$ cat config.mk
export PLATFORM = asap7
export DESIGN_NAME = fp12_dot_accum
export DESIGN_NICKNAME = d
export VERILOG_FILES = /design/src/rtl/fp12_dot_accum.sv
export SDC_FILE = /design/constraint.sdc
export NUM_CORES = 1
export LEC_CHECK = 0
export BUFFER_PORTS_ARGS = -buffer_cell BUFx3_ASAP7_75t_R
export CORE_ASPECT_RATIO = 1.75
export CORE_MARGIN = 1.5
export CORE_UTILIZATION = 55
export CORNER = TC
export CTS_BUF_LIST = BUFx4_ASAP7_75t_R
export CTS_CLUSTER_SIZE = 30
export DETAILED_ROUTE_END_ITERATION = 10
export PLACE_DENSITY = 0.71
export RECOVER_POWER = 25
export SYNTH_ARGS = -nofsm -noshare
export SYNTH_HDL_FRONTEND = slang
export SYNTH_SLANG_ARGS = --single-unit
$ cat constraint.sdc
# times in ps, capacitances in fF
create_clock -name clk -period 905 [get_ports clk]
set_clock_uncertainty 5 [all_clocks]
set_input_delay 181 -clock clk [delete_from_list [all_inputs] [get_ports clk]]
set_output_delay 181 -clock clk [all_outputs]
set_load 0.5 [all_outputs]
$ cat src/rtl/fp12_dot_accum.sv
// fp12_dot_accum
//   Dot-product accumulator for the four FP12 product lanes produced by the
//   FP8 vector multiplier. Each beat's lanes are converted to signed fixed
//   point (LSB = 2^-21), summed by a four-lane adder tree, and accumulated
//   across beats until in_last. One result is emitted per vector.
//
//   Lane format: {sign, exp[4:0], mant[5:0]}, value = (-1)^s * 1.mant * 2^(exp-15).
//   exp=0 is zero; exp=31 is inf/saturated and contributes 0 but flags out_inf.
//
//   Pipeline: S1 lane conversion -> S2 adder tree -> S3 accumulator -> result
//   register. A last beat sampled at edge t shows out_valid after edge t+3.
//
//   Optional build macro FP12ACC_SAT_EN: when defined, accumulator overflow
//   clamps to the signed limit and holds for the rest of the vector. When
//   undefined, the accumulator wraps modulo 2^ACC_W. out_ovf flags either case.
//
// Ports:
//   clk        clock
//   rst        asynchronous active-low reset
//   in_valid   product beat valid
//   in_last    final beat of the vector (qualified by in_valid)
//   pa..pd     product lanes 0..3, 12 bits each
//   out_valid  one-cycle result strobe
//   out_sum    signed fixed-point dot product (ACC_W bits, LSB 2^-21); 0 if out_inf
//   out_inf    some lane in the vector had exp=31
//   out_ovf    accumulator signed overflow occurred in the vector
//   out_beats  valid beats in the vector, saturating at 2^CNT_W-1

module fp12_dot_accum #(
  parameter int ACC_W = 48,  // must be >= 40
  parameter int CNT_W = 8
) (
  input  logic             clk,
  input  logic             rst,
  input  logic             in_valid,
  input  logic             in_last,
  input  logic [11:0]      pa,
  input  logic [11:0]      pb,
  input  logic [11:0]      pc,
  input  logic [11:0]      pd,
  output logic             out_valid,
  output logic [ACC_W-1:0] out_sum,
  output logic             out_inf,
  output logic             out_ovf,
  output logic [CNT_W-1:0] out_beats
);

  // Largest lane magnitude is 127 << 30 (37 bits), plus sign -> 38 bits.
  // Four lanes add two more bits of headroom -> 40 bits.
  localparam int LANE_W = 38;
  localparam int TREE_W = 40;

  function automatic logic signed [LANE_W-1:0] lane_to_fix(input logic [11:0] p);
    logic [4:0]        e;
    logic [LANE_W-1:0] mag;
    e   = p[10:6];
    mag = '0;
    if (e != 5'd0 && e != 5'd31)
      mag = {{(LANE_W-7){1'b0}}, 1'b1, p[5:0]} << e;
    return p[11] ? -mag : mag;
  endfunction

  function automatic logic lane_is_inf(input logic [11:0] p);
    return p[10:6] == 5'd31;
  endfunction

  // ---------------- S1: per-lane conversion ----------------
  logic                     s1_valid, s1_last, s1_inf;
  logic signed [LANE_W-1:0] s1_lane [4];

  // NOTE: sequential state uses non-blocking (<=) so every register samples
  // pre-edge values regardless of statement order.
  always_ff @(posedge clk or negedge rst) begin
    if (!rst) begin
      s1_valid <= 1'b0;
      s1_last  <= 1'b0;
      s1_inf   <= 1'b0;
      // NOTE: this is a four-entry register bank, not a RAM, so it is reset
      // along with the rest of the pipeline; RAM-backed arrays would not be.
      for (int i = 0; i < 4; i++) s1_lane[i] <= '0;
    end else begin
      s1_valid   <= in_valid;
      s1_last    <= in_valid & in_last;
      s1_inf     <= lane_is_inf(pa) | lane_is_inf(pb) | lane_is_inf(pc) | lane_is_inf(pd);
      s1_lane[0] <= lane_to_fix(pa);
      s1_lane[1] <= lane_to_fix(pb);
      s1_lane[2] <= lane_to_fix(pc);
      s1_lane[3] <= lane_to_fix(pd);
    end
  end

  // ---------------- S2: adder tree ----------------
  logic signed [TREE_W-1:0] tree_sum;

  // NOTE: combinational blocks assign every output unconditionally so no
  // latch can be inferred.
  always_comb begin
    tree_sum = TREE_W'(s1_lane[0]) + TREE_W'(s1_lane[1])
             + TREE_W'(s1_lane[2]) + TREE_W'(s1_lane[3]);
  end

  logic             s2_valid, s2_last, s2_inf;
  logic [ACC_W-1:0] s2_sum;

  always_ff @(posedge clk or negedge rst) begin
    if (!rst) begin
      s2_valid <= 1'b0;
      s2_last  <= 1'b0;
      s2_inf   <= 1'b0;
      s2_sum   <= '0;
    end else begin
      s2_valid <= s1_valid;
      s2_last  <= s1_last;
      s2_inf   <= s1_inf;
      s2_sum   <= ACC_W'(tree_sum);  // signed cast sign-extends
    end
  end

  // ---------------- S3: accumulator ----------------
  logic             first_beat;
  logic [ACC_W-1:0] acc;
  logic             inf_st, ovf_st;
  logic [CNT_W-1:0] beat_cnt;
  logic             s3_done;

  logic [ACC_W-1:0] acc_sum;
  logic             add_ovf;
  logic [CNT_W-1:0] beat_inc;

  always_comb begin
    acc_sum  = acc + s2_sum;
    // Same-sign operands producing a different-sign result.
    add_ovf  = (acc[ACC_W-1] == s2_sum[ACC_W-1]) && (acc_sum[ACC_W-1] != acc[ACC_W-1]);
    beat_inc = (beat_cnt == {CNT_W{1'b1}}) ? beat_cnt : beat_cnt + CNT_W'(1);
  end

  always_ff @(posedge clk or negedge rst) begin
    if (!rst) begin
      first_beat <= 1'b1;
      acc        <= '0;
      inf_st     <= 1'b0;
      ovf_st     <= 1'b0;
      beat_cnt   <= '0;
      s3_done    <= 1'b0;
    end else begin
      s3_done <= s2_valid & s2_last;
      if (s2_valid) begin
        first_beat <= s2_last;
        if (first_beat) begin
          // A tree sum always fits, so the first beat can never overflow.
          acc      <= s2_sum;
          inf_st   <= s2_inf;
          ovf_st   <= 1'b0;
          beat_cnt <= CNT_W'(1);
        end else begin
          inf_st   <= inf_st | s2_inf;
          beat_cnt <= beat_inc;
`ifdef FP12ACC_SAT_EN
          if (ovf_st) begin
            acc <= acc;  // stay clamped until the vector ends
          end else if (add_ovf) begin
            acc    <= acc[ACC_W-1] ? {1'b1, {(ACC_W-1){1'b0}}}
                                   : {1'b0, {(ACC_W-1){1'b1}}};
            ovf_st <= 1'b1;
          end else begin
            acc <= acc_sum;
          end
`else
          acc <= acc_sum;
          if (add_ovf) ovf_st <= 1'b1;
`endif
        end
      end
    end
  end

  // ---------------- Result register ----------------
  // Reads the S3 state from the edge that absorbed the last beat; a new
  // vector starting in the same cycle overwrites S3 only after this load.
  always_ff @(posedge clk or negedge rst) begin
    if (!rst) begin
      out_valid <= 1'b0;
      out_sum   <= '0;
      out_inf   <= 1'b0;
      out_ovf   <= 1'b0;
      out_beats <= '0;
    end else begin
      out_valid <= s3_done;
      if (s3_done) begin
        out_sum   <= inf_st ? '0 : acc;
        out_inf   <= inf_st;
        out_ovf   <= ovf_st;
        out_beats <= beat_cnt;
      end
    end
  end

endmodule

==> impl_metrics.py, run 1 <==
metrics = {
    "layout": {
        "final_nets": 3481,
        "final_cell_mix": "INVx1_ASAP7_75t_R, TIEHIx1_ASAP7_75t_R, DFFASRHQNx1_ASAP7_75t_R, AO21x1_ASAP7_75t_R, NAND2x1_ASAP7_75t_R",
        "layout.cells.most_common": "INVx1_ASAP7_75t_R",
        "drive_above_1_share_pct": 32.4,
        "antennaDiodeCount": 0,
        "flow.area_growth_from_synthesis_pct": 7.08,
    },
    "global_route": {
        "gr-total-overflow": 0,
        "track_usage_pct": 11.3,
        "grt_start_max_net_pins": 97,
        "global_route_wire_length_before_repair_mm": 13.2,
        "vias_in_the_first_global_route": 25600,
    },
    "cts": {
        "clock_latency_ps": 106,
        "post_cts.repair.setup_buffers": 0,
        "cts_resized": 0,
        "worst_case_clock_buffer_depth": 3,
        "ctsHtreeMaxLevel": 2,
        "cts.reportedPaths.clkPinSlew_ps": 19,
        "cts.hold.buffers_added": 0,
        "cts.root.buffer_cell": "BUFx4_ASAP7_75t_R",
        "numCtsBuffers": 52,
        "cts.sink_count": 312,
        "cts_tree": "built",
    },
    "detailed_routing": {
        "number_of_drc_violations_after_detailed_routing_iteration_0": 680,
        "detail_route.wirelength.m2_mm": 2.47,
        "vias_per_cell": 7.44,
        "antenna_left": 0,
        "route.m4.wl_um": 529,
        "pre_antenna_drt_iters": 4,
        "dr_total_vias": 27200,
        "drc_errors": 0,
        "wl_m3_mm": 5.09,
        "detail_route.wirelength_mm": 8.45,
        "post_drt_wl_per_cell_um": 2.31,
    },
    "setup_path": {
        "path_max_fanout": 5,
        "crit_path_end_kind": "flop",
        "worst-r2r-cell-count": 14,
        "setup.worst_path.class": "reg -> reg",
        "timing.critical_path.required_ps": 985,
        "crit_arrival_ps": 738,
        "cp-start-kind": "flop",
        "r2r_setup_slack_ps": 247,
    },
    "synthesis": {
        "netlist-cell-type-count": 60,
        "synth-simple-area-share_pct": 22.0,
        "synthDominantAreaCellType": "DFFASRHQNx1_ASAP7_75t_R",
        "post_synth_main_area_contributors": "DFFASRHQNx1_ASAP7_75t_R, AO21x1_ASAP7_75t_R, XNOR2x2_ASAP7_75t_R, INVx1_ASAP7_75t_R, XOR2x2_ASAP7_75t_R",
        "synth_area_um2": 392,
        "synth-compound-area-share_pct": 22.6,
        "synth.yosys.warnings": 1,
        "synth-seq-cells": 312,
        "synth-adder-area-share_pct": 6.74,
        "post_synth.cell_area_avg_um2": 0.130,
        "synth_top_area_share_pct": 30.2,
        "ys_async_sr_fraction_pct": 100,
        "post_synth_top_flop": "DFFASRHQNx1_ASAP7_75t_R",
        "xor_xnor_share_of_the_synthesized_area_pct": 10.1,
        "combinational_family_with_the_most_area_after_synthesis": "compound AO/OA/AOI/OAI gates",
        "ys_seq_area_share_pct": 30.2,
        "synthesis.instances": 3025,
    },
    "floorplan": {
        "fp.dieArea_um2": 888,
        "die_h_um": 38.3,
        "io_pins": 111,
        "coreArea_um2": 707,
        "floorplan.die.width_um": 23.2,
        "placement_rows": 130,
        "initial_utilization_pct": 55.4,
    },
    "timing": {
        "grt_setup_unrepaired": "false",
        "worst_slew_pin_slew_ps": 426,
        "report.final.slew_viol_count": 225,
        "finalSetupViolCount": 0,
        "final.period_utilization_pct": 72.7,
        "min_period_ps": 658,
        "setup-tns-final_ps": 0,
        "finalHoldViolCount": 0,
        "maxClockFrequency_ghz": 1.52,
        "max_slew_margin_pct": -33.1,
    },
    "power": {
        "power.net_switching_uw": 1250,
        "combinationalPowerShare_pct": 66.3,
        "power_density_nw_per_um2": 6890,
        "power.clock.fraction_pct": 10.0,
        "power.switching_fraction_pct": 43.3,
        "cellLeakagePower_uw": 0.275,
        "pwr-share-seq_pct": 23.6,
        "cellInternalPower_uw": 1640,
        "power_uw": 2890,
        "peakVddDrop_uv": 2360,
    },
    "hold_path": {
        "timing.hold.worst.class": "reg -> reg",
        "hold_path_depth": 1,
    },
    "status": {
        "status": "finished with violations",
        "failed_checks": "max-slew violations",
    },
    "place": {
        "post-dp-hpwl_mm": 6.87,
        "io_buffer_count": 110,
        "gp_routability_congestion": 0.590,
    },
    "run": {
        "drv.max_cap_violation_count": 0,
    },
}
[power by group through the flow]
stage	combinational, uW	clock, uW	sequential, uW
2_1_floorplan	1790	0	609
3_3_place_gp	1880	0	687
3_5_place_dp	1910	0	691
4_1_cts	1910	294	682
5_1_grt	2000	310	693
6_report	1920	290	683
[synth_stat cells (14+ instances only)]
cell                     instances
AND2x2_ASAP7_75t_R             134
AND3x1_ASAP7_75t_R             139
AND4x1_ASAP7_75t_R              26
AO211x2_ASAP7_75t_R             15
AO21x1_ASAP7_75t_R             232
AO221x1_ASAP7_75t_R             19
AO32x1_ASAP7_75t_R              44
AOI211x1_ASAP7_75t_R            16
AOI21x1_ASAP7_75t_R             40
AOI22x1_ASAP7_75t_R             26
BUFx2_ASAP7_75t_R              129
BUFx3_ASAP7_75t_R               16
DFFASRHQNx1_ASAP7_75t_R        312
FAx1_ASAP7_75t_R                74
INVx1_ASAP7_75t_R              454
MAJx2_ASAP7_75t_R               85
NAND2x1_ASAP7_75t_R            176
NAND3x1_ASAP7_75t_R             14
NOR2x1_ASAP7_75t_R             149
NOR3x1_ASAP7_75t_R              15
OA211x2_ASAP7_75t_R             81
OA21x2_ASAP7_75t_R             149
OA31x2_ASAP7_75t_R              25
OAI21x1_ASAP7_75t_R             71
OR2x2_ASAP7_75t_R              112
OR3x1_ASAP7_75t_R              105
OR4x1_ASAP7_75t_R               29
XNOR2x2_ASAP7_75t_R            125
XOR2x2_ASAP7_75t_R             115
[path summary, 6_finish.rpt]
check | from | to
max in group asynchronous | rst | first_beat$_DFFE_PN1P_
max | s1_lane[42]$_DFF_PN0_ | s2_sum[34]$_DFF_PN0_
min | s1_inf$_DFF_PN0_ | s2_inf$_DFF_PN0_
min reg2reg | s1_inf$_DFF_PN0_ | s2_inf$_DFF_PN0_
min in group asynchronous | rst | out_sum[39]$_DFFE_PN0P_
max reg2reg | s1_lane[42]$_DFF_PN0_ | s2_sum[34]$_DFF_PN0_
[logic make-up after synthesis]
logic type,count (synthesis)
adders and majority gates,160
buffers and inverters,613
and+or+nand+nor,929
other,2
DFF,312
xor gates and xnor gates,247
AOI/OAI and AO/OA,762
[cell type report]
| type | count | area [um^2] |
|---|---|---|
| clock inverter | 26 | 1.62 |
| inverter | 457 | 20.1 |
| clock buffer | 66 | 6.74 |
| timing repair buffer | 120 | 10.5 |
| multi-input combinational | 2098 | 241 |
| fill | 3806 | 287 |
| sequential | 312 | 118 |
| tie | 314 | 13.7 |
| tap | 260 | 7.58 |
[per-layer routing]
layer / GRT usage [%] / vias up / share of wire, %
M1: - / 10300 / -
M2: 20.3 / 15300 / 29
M3: 28.4 / 1318 / 60
M4: 1.88 / 178 / 6.3
M5: 3.35 / 0 / 4.2
M6: 0 / 0 / 0
M7: 0 / - / 0
[through the flow]
| stage | setup slack (ps) | hold slack (ps) | utilization (%) | area (um^2) | std cells |
|---|---|---|---|---|---|
| detailed placement | 254 | 42.5 | 58.2 | 412 | 3561 |
| global route | 222 | 43.6 | 59.3 | 419 | 3653 |
| CTS | 250 | 40.8 | 59.4 | 420 | 3653 |
| finish | 247 | 39.9 | 59.3 | 419 | 3653 |
| floorplan | 308 | 41.6 | - | 405 | 3337 |
| global placement | 264 | 41.7 | 58.2 | 412 | 3561 |
[critical path, cell delays in order, from the launching register on]
cell,delay (ps)
DFFASRHQNx1_ASAP7_75t_R,56
INVx1_ASAP7_75t_R,18
FAx1_ASAP7_75t_R,43
INVx1_ASAP7_75t_R,18
FAx1_ASAP7_75t_R,117
OA211x2_ASAP7_75t_R,79
OR3x1_ASAP7_75t_R,30
OA21x2_ASAP7_75t_R,27
OA21x2_ASAP7_75t_R,31
OR5x1_ASAP7_75t_R,51
AND4x1_ASAP7_75t_R,27
OR4x1_ASAP7_75t_R,35
OA211x2_ASAP7_75t_R,42
OA21x2_ASAP7_75t_R,27
XNOR2x2_ASAP7_75t_R,28
[sequential cells by signal, summed over array words and instances (netlist names)]
signal / count
s1_lane: 148
s2_valid: 1
inf_st: 1
s2_last: 1
s2_inf: 1
ovf_st: 1
beat_cnt: 8
first_beat: 1
out_valid: 1
out_beats: 8
out_ovf: 1
s3_done: 1
out_sum: 48
out_inf: 1
s2_sum: 39
acc: 48
s1_inf: 1
s1_valid: 1
s1_last: 1
(Power assumes the default switching activity.)
==> inputs of run 2 (changes only) <==
- ABC_AREA: not set -> 1
- clock period: 905 -> 670 ps (I/O delays scaled with it)
==> run 2 against run 1 <==
Effect of this change:
- the flow finishes with violations (max-capacitance violations, max-slew violations)
- first-iteration DRC count shrank 28%
- maximum frequency increased by 19%
- power grew 37%
- count of clock-buffer cells in the layout rose by 1
- via count fell by 5.9%
- critical endpoint is now s2_sum[35]$_DFF_PN0_
- cell count rose by 2.8%
- critical path type unchanged
- flip-flop and latch count unchanged
==> impl_metrics.py, run 2 <==
metrics = {
    "status": {
        "status": "finished with violations",
        "failed_checks": "max-capacitance violations, max-slew violations",
    },
    "power": {
        "peakVddDrop_uv": 3370,
        "power_density_nw_per_um2": 9490,
        "cellLeakagePower_uw": 0.277,
    },
    "run": {
        "drv.max_cap_violation_count": 1,
    },
    "floorplan": {
        "initial_utilization_pct": 55.5,
        "io_pins": 111,
        "floorplan.die.width_um": 23.0,
        "fp.dieArea_um2": 876,
        "placement_rows": 129,
        "coreArea_um2": 696,
        "die_h_um": 38.0,
    },
    "place": {
        "gp_routability_congestion": 0.624,
        "post-place-cells": 3675,
        "place_worst_setup_slack_ps": 101,
        "io_buffer_count": 110,
        "post-dp-hpwl_mm": 7.02,
    },
    "cts": {
        "post_cts.repair.setup_buffers": 0,
        "cts.root.buffer_cell": "BUFx4_ASAP7_75t_R",
        "cts_tree": "built",
        "cts.hold.buffers_added": 0,
        "cts.sink_count": 312,
        "worst_case_clock_buffer_depth": 3,
        "cts.reportedPaths.clkPinSlew_ps": 18,
        "ctsHtreeMaxLevel": 2,
        "cts_resized": 0,
        "clock_latency_ps": 105,
        "numCtsBuffers": 50,
    },
    "global_route": {
        "track_usage_pct": 11.4,
        "global_route_wire_length_before_repair_mm": 12.8,
        "vias_in_the_first_global_route": 24800,
        "gr-total-overflow": 0,
        "grt_start_max_net_pins": 118,
    },
    "setup_path": {
        "cp-start-kind": "flop",
        "crit_path_end_kind": "flop",
        "timing.critical_path.required_ps": 748,
        "setup.worst_path.class": "reg -> reg",
        "crit_arrival_ps": 630,
        "path_max_fanout": 3,
    },
    "synthesis": {
        "synth.top_cells.by_count": "INVx1_ASAP7_75t_R, AO21x1_ASAP7_75t_R, DFFASRHQNx1_ASAP7_75t_R",
        "synth_area_um2": 386,
        "synthDominantAreaCellType": "DFFASRHQNx1_ASAP7_75t_R",
        "netlist-cell-type-count": 49,
        "synth.yosys.warnings": 1,
        "synthesis.instances": 3077,
        "synth_top_area_share_pct": 30.6,
        "ys_async_sr_fraction_pct": 100,
        "post_synth_top_flop": "DFFASRHQNx1_ASAP7_75t_R",
        "yosysMostFrequentCell": "INVx1_ASAP7_75t_R",
        "ys_seq_area_share_pct": 30.6,
        "post_synth.cell_area_avg_um2": 0.125,
        "post_synth_main_area_contributors": "DFFASRHQNx1_ASAP7_75t_R, XOR2x2_ASAP7_75t_R, AO21x1_ASAP7_75t_R, INVx1_ASAP7_75t_R, NOR2x1_ASAP7_75t_R",
        "synth-seq-cells": 312,
    },
    "timing": {
        "final.setup.worst_slack_ps": 118,
        "finalHoldViolCount": 0,
        "min_period_ps": 552,
        "grt_setup_unrepaired": "false",
        "final.period_utilization_pct": 82.4,
        "finalSetupViolCount": 0,
        "maxClockFrequency_ghz": 1.81,
        "setup-tns-final_ps": 0,
        "max_slew_margin_pct": -72.9,
        "report.final.slew_viol_count": 118,
        "worst_slew_pin_slew_ps": 553,
    },
    "layout": {
        "flow.area_growth_from_synthesis_pct": 8.24,
        "largest_register": "s1_lane",
        "final_cell_count_no_fill": 3757,
        "final_cell_mix": "INVx1_ASAP7_75t_R, AO21x1_ASAP7_75t_R, TIEHIx1_ASAP7_75t_R, DFFASRHQNx1_ASAP7_75t_R, NOR2x1_ASAP7_75t_R",
        "final_nets": 3595,
        "max_reg_flops": 148,
        "largest_registers_ranked_by_flip_flop_count": "s1_lane: 148 flops, acc: 48 flops, out_sum: 48 flops",
        "drive_above_1_share_pct": 25.0,
        "layout.cells.most_common": "INVx1_ASAP7_75t_R",
        "antennaDiodeCount": 0,
    },
    "hold_path": {
        "timing.hold.worst.class": "in -> reg",
    },
    "detailed_routing": {
        "vias_per_cell": 6.81,
        "post_drt_wl_per_cell_um": 2.19,
        "number_of_drc_violations_after_detailed_routing_iteration_0": 491,
        "detail_route.wirelength_mm": 8.22,
        "wl_m3_mm": 5.12,
        "dr_total_vias": 25600,
        "detail_route.wirelength.m2_mm": 2.42,
        "drc_errors": 0,
        "route.m4.wl_um": 380,
        "routed.top_layer": "M7",
        "pre_antenna_drt_iters": 4,
        "antenna_left": 0,
    },
}
run 2: cell count changes in the layout (fill, tap and decap cells not counted), sizes merged, moves of 84 or more:
cell,change
INV,+97
OR2,-100
OAI21,+108
MAJ,-84
OA21,-97
OR3,-88
AND2,+122
AOI21,+119
XOR2,+94
AO21,+102
NOR2,+126
run 2: path summary, 6_finish.rpt:
kind	startpoint	endpoint	slack, ps	depth (start not counted)
setup reg to reg	s1_lane[40]$_DFF_PN0_	s2_sum[35]$_DFF_PN0_	118	13
setup / recovery	s1_lane[40]$_DFF_PN0_	s2_sum[35]$_DFF_PN0_	118	13
min in group asynchronous	rst	out_sum[7]$_DFFE_PN0P_	124	1
max in group asynchronous	rst	first_beat$_DFFE_PN1P_	198	2
hold reg to reg	s1_inf$_DFF_PN0_	s2_inf$_DFF_PN0_	36	1
hold / removal	in_valid	s1_valid$_DFF_PN0_	27	1
run 2: worst max-delay path, cell delays in order, from the launching register on:
cell and delay [ps]:
DFFASRHQNx1_ASAP7_75t_R 57, INVx1_ASAP7_75t_R 18, FAx1_ASAP7_75t_R 41, INVx1_ASAP7_75t_R 18
FAx1_ASAP7_75t_R 103, FAx1_ASAP7_75t_R 70, AO21x1_ASAP7_75t_R 39, AND3x1_ASAP7_75t_R 33
NOR2x1_ASAP7_75t_R 19, OAI21x1_ASAP7_75t_R 24, AO21x1_ASAP7_75t_R 27, AO21x1_ASAP7_75t_R 30
AOI21x1_ASAP7_75t_R 14, XNOR2x2_ASAP7_75t_R 30
run 2: kinds of logic (layout without fill, tap and decap cells):
group / after synthesis / count (layout) / share of synthesized area [%]
xor gates and xnor gates: 286 / 286 / 11.9
other: 2 / 314 / 0.0227
AOI/OAI and AO/OA: 802 / 802 / 22.1
DFF: 312 / 312 / 30.6
and+or+nand+nor: 939 / 939 / 22.9
buffers and inverters: 660 / 770 / 8.51
adders and majority gates: 76 / 76 / 3.98
run 2: metal layers:
| layer | vias up | track usage, % |
|---|---|---|
| M3 | 1012 | 29.7 |
| M7 | - | 0 |
| M1 | 9966 | - |
| M2 | 14400 | 19.7 |
| M5 | 2 | 2.93 |
| M4 | 153 | 1.50 |
| M6 | 2 | 0 |
run 2: area by class of cell:
class | count | area, um^2
clock buffers | 67 | 6.84
clock inverters | 15 | 0.875
fillers | 3870 | 278
inverters | 565 | 25.0
multi-input cells | 2103 | 235
flip-flops and latches | 312 | 118
well taps | 258 | 7.52
tie cells | 314 | 13.7
repair buffers | 123 | 10.7
run 2: where the power goes:
group,leakage [uW],switching [uW],internal (uW)
sequential,0.0529,173,713
clock,0.00877,193,182
combinational,0.216,1360,1350
total,0.277,1720,2240
run 2: per-stage QoR:
step                utilization [%]  hold slack (ps)  power (uW)  instance area, um^2
floorplan                         -             41.6        3260                  400
global placement               59.0             42.9        3570                  410
detailed placement             59.0             43.3        3590                  410
CTS                            60.1             16.2        3970                  418
global route                   60.0             13.2        4120                  418
finish                         60.0             27.1        3960                  418
==> inputs of run 3 (changes only) <==
- PLACE_DENSITY: 0.71 -> 0.74
- clock period: 670 -> 445 ps (I/O delays scaled with it)
==> run 3 against run 2 <==
Effect of this change:
- the flow finishes with violations (negative setup slack)
- cell count grew 6.4%
- combinational power grew 66%
- largest power group unchanged
- count of clock-buffer cells in the layout shrank 1
- cell area grew 5.2%
- largest cell class unchanged
- global-route usage grew 0.41 points
- die area is the same
- critical endpoint is now s2_sum[31]$_DFF_PN0_
- first-iteration DRC count shrank 3.7%
- worst hold slack lost 12 ps
- critical path depth grew 1
- non-clock buffer count grew 240
==> impl_metrics.py, run 3 (same netlist as run 2, synthesis figures left out) <==
metrics = {
    "status": {
        "status": "finished with violations",
        "failed_checks": "negative setup slack",
    },
    "floorplan": {
        "die_h_um": 38.0,
        "placement_rows": 129,
        "io_pins": 111,
        "floorplan.die.width_um": 23.0,
        "fp.dieArea_um2": 876,
        "initial_utilization_pct": 55.5,
        "coreArea_um2": 696,
    },
    "power": {
        "cellLeakagePower_uw": 0.309,
        "peakVddDrop_uv": 6210,
        "power_density_nw_per_um2": 14400,
        "power_uw": 6340,
    },
    "cts": {
        "worst_case_clock_buffer_depth": 3,
        "ctsHtreeMaxLevel": 2,
        "clock_latency_ps": 103,
        "cts.root.buffer_cell": "BUFx4_ASAP7_75t_R",
        "cts.reportedPaths.clkPinSlew_ps": 19,
        "numCtsBuffers": 48,
        "cts_tree": "built",
        "cts.sink_count": 312,
    },
    "setup_path": {
        "reg_to_reg_end": "s2_sum[31]$_DFF_PN0_",
        "crit_path_end_kind": "flop",
        "cp-endpoint": "s2_sum[31]$_DFF_PN0_",
        "crit_arrival_ps": 579,
        "cp-start-kind": "flop",
        "worst-r2r-cell-count": 14,
        "cell_breakdown_of_the_critical_path": "INVx2 > FAx1 > INVx1 > FAx1 > XOR2x2 > AND3x1 > AO21x1 > AND3x1 > NOR2x1 > OAI21x1 > AOI21x1 > OR3x1 > NAND2x1 > XOR2x2",
        "rr_startpoint": "s1_lane[42]$_DFF_PN0_",
        "crit_path_start": "s1_lane[42]$_DFF_PN0_",
        "timing.critical_path.required_ps": 522,
        "cp_slowest_cell": "FAx1_ASAP7_75t_R",
        "critPathMaxStageDelay_ps": 62,
        "path_max_fanout": 4,
        "setup.worst_path.class": "reg -> reg",
        "r2r_setup_slack_ps": -57,
    },
    "detailed_routing": {
        "drc_errors": 0,
        "route.m4.wl_um": 379,
        "post_drt_wl_per_cell_um": 2.13,
        "vias_per_cell": 6.68,
        "detail_route.wirelength_mm": 8.53,
        "pre_antenna_drt_iters": 4,
        "detail_route.wirelength.m2_mm": 2.39,
        "wl_m3_mm": 5.42,
        "number_of_drc_violations_after_detailed_routing_iteration_0": 473,
        "dr_total_vias": 26700,
        "antenna_left": 0,
        "routed.top_layer": "M5",
    },
    "layout": {
        "final_cell_mix": "INVx1_ASAP7_75t_R, BUFx3_ASAP7_75t_R, AO21x1_ASAP7_75t_R, TIEHIx1_ASAP7_75t_R, DFFASRHQNx1_ASAP7_75t_R",
        "max_reg_flops": 148,
        "flow.area_growth_from_synthesis_pct": 13.9,
        "fillCellCount": 3765,
        "multi_input_combinational_cell_area_um2": 235,
        "antennaDiodeCount": 0,
        "layout.area.seq_um2": 118,
        "final_cell_count_no_fill": 3997,
        "drive_above_1_share_pct": 30.0,
        "layout.cells.most_common": "INVx1_ASAP7_75t_R",
        "largest_registers_ranked_by_flip_flop_count": "s1_lane: 148 flops, acc: 48 flops, out_sum: 48 flops",
        "final_nets": 3833,
        "largest_register": "s1_lane",
    },
    "timing": {
        "report.final.slew_viol_count": 0,
        "finalSetupViolCount": 26,
        "grt_setup_unrepaired": "true",
        "finalHoldViolCount": 0,
        "final.period_utilization_pct": 113,
        "min_period_ps": 502,
        "worst_slew_pin_slew_ps": 294,
        "maxClockFrequency_ghz": 1.99,
        "final.setup.worst_slack_ps": -56.7,
        "max_slew_margin_pct": 8.08,
    },
    "hold_path": {
        "timing.hold.worst.class": "in -> reg",
    },
    "place": {
        "post-place-cells": 3903,
        "gp_routability_congestion": 0.644,
        "io_buffer_count": 110,
        "post-dp-hpwl_mm": 7.45,
        "place_worst_setup_slack_ps": -62.1,
    },
    "global_route": {
        "track_usage_pct": 11.8,
        "gr-total-overflow": 0,
        "vias_in_the_first_global_route": 26400,
        "global_route_wire_length_before_repair_mm": 13.3,
        "grt_start_max_net_pins": 77,
    },
    "run": {
        "drv.max_cap_violation_count": 0,
    },
}
-- run 3: changes by cell type in the layout (fill, tap and decap cells not counted), moves of 3 or more --
cell	delta
INVx1_ASAP7_75t_R	-3
BUFx6f_ASAP7_75t_R	+10
BUFx2_ASAP7_75t_R	+8
BUFx3_ASAP7_75t_R	+221
-- run 3: worst min path at each step --
stage                     startpoint                 to  slack [ps]  cells past startpoint
floorplan           s1_inf$_DFF_PN0_   s2_inf$_DFF_PN0_          42                      1
detailed placement  s1_inf$_DFF_PN0_   s2_inf$_DFF_PN0_          43                      1
global placement    s1_inf$_DFF_PN0_   s2_inf$_DFF_PN0_          42                      1
global route                 in_last  s1_last$_DFF_PN0_           6                      3
CTS                          in_last  s1_last$_DFF_PN0_           8                      3
finish                       in_last  s1_last$_DFF_PN0_          15                      3
-- run 3: report_power, final --
part	switching [uW]	internal [uW]	total, uW	leakage (uW)
clock network	292	271	563	0.00875
registers	222	1070	1290	0.0529
logic	2170	2310	4490	0.248
total	2690	3660	6340	0.309
-- run 3: layer usage --
layer | up-vias | global-route usage, %
M3 | 1022 | 31.7
M4 | 198 | 1.41
M7 | - | 0
M5 | 0 | 3.19
M1 | 10400 | -
M2 | 15000 | 19.3
M6 | 0 | 0
-- run 3: area by class of cell --
class | instances | area share, %
flip-flops and latches | 312 | 26.9
tie cells | 314 | 3.12
inverters | 565 | 5.71
clock buffers | 66 | 1.53
well taps | 258 | 1.71
repair buffers | 363 | 7.35
multi-input cells | 2103 | 53.4
clock inverters | 16 | 0.219
-- run 3: worst max-delay path, delay by kind of cell (launching register included) --
kind            cells  cell delay (ps)
simple gates        5              135
buf+inv             2               34
fa+ha+maj           2              105
xor+xnor            2               74
compound gates      3               66
flops               1               61
-- run 3: what timing repair did --
item	in CTS	in global routing
hold buffers	6	0
pin swaps	19	17
setup buffers	8	2
endpoints found under the setup margin	25	29
gates cloned	0	0
hold endpoints to repair	46	0
gates resized for setup	4	1
-- run 3: through the flow --
| step | util (%) | TNS (ps) | hold slack [ps] | cell area, um^2 |
|---|---|---|---|---|
| 2_1_floorplan | - | -336 | 41.6 | 400 |
| 5_1_grt | 63.2 | -1124 | 5.95 | 440 |
| 3_5_place_dp | 61.9 | -884 | 42.9 | 431 |
| 6_report | 63.2 | -721 | 15.3 | 440 |
| 3_3_place_gp | 61.9 | -534 | 42.2 | 431 |
| 4_1_cts | 63.2 | -660 | 7.77 | 440 |
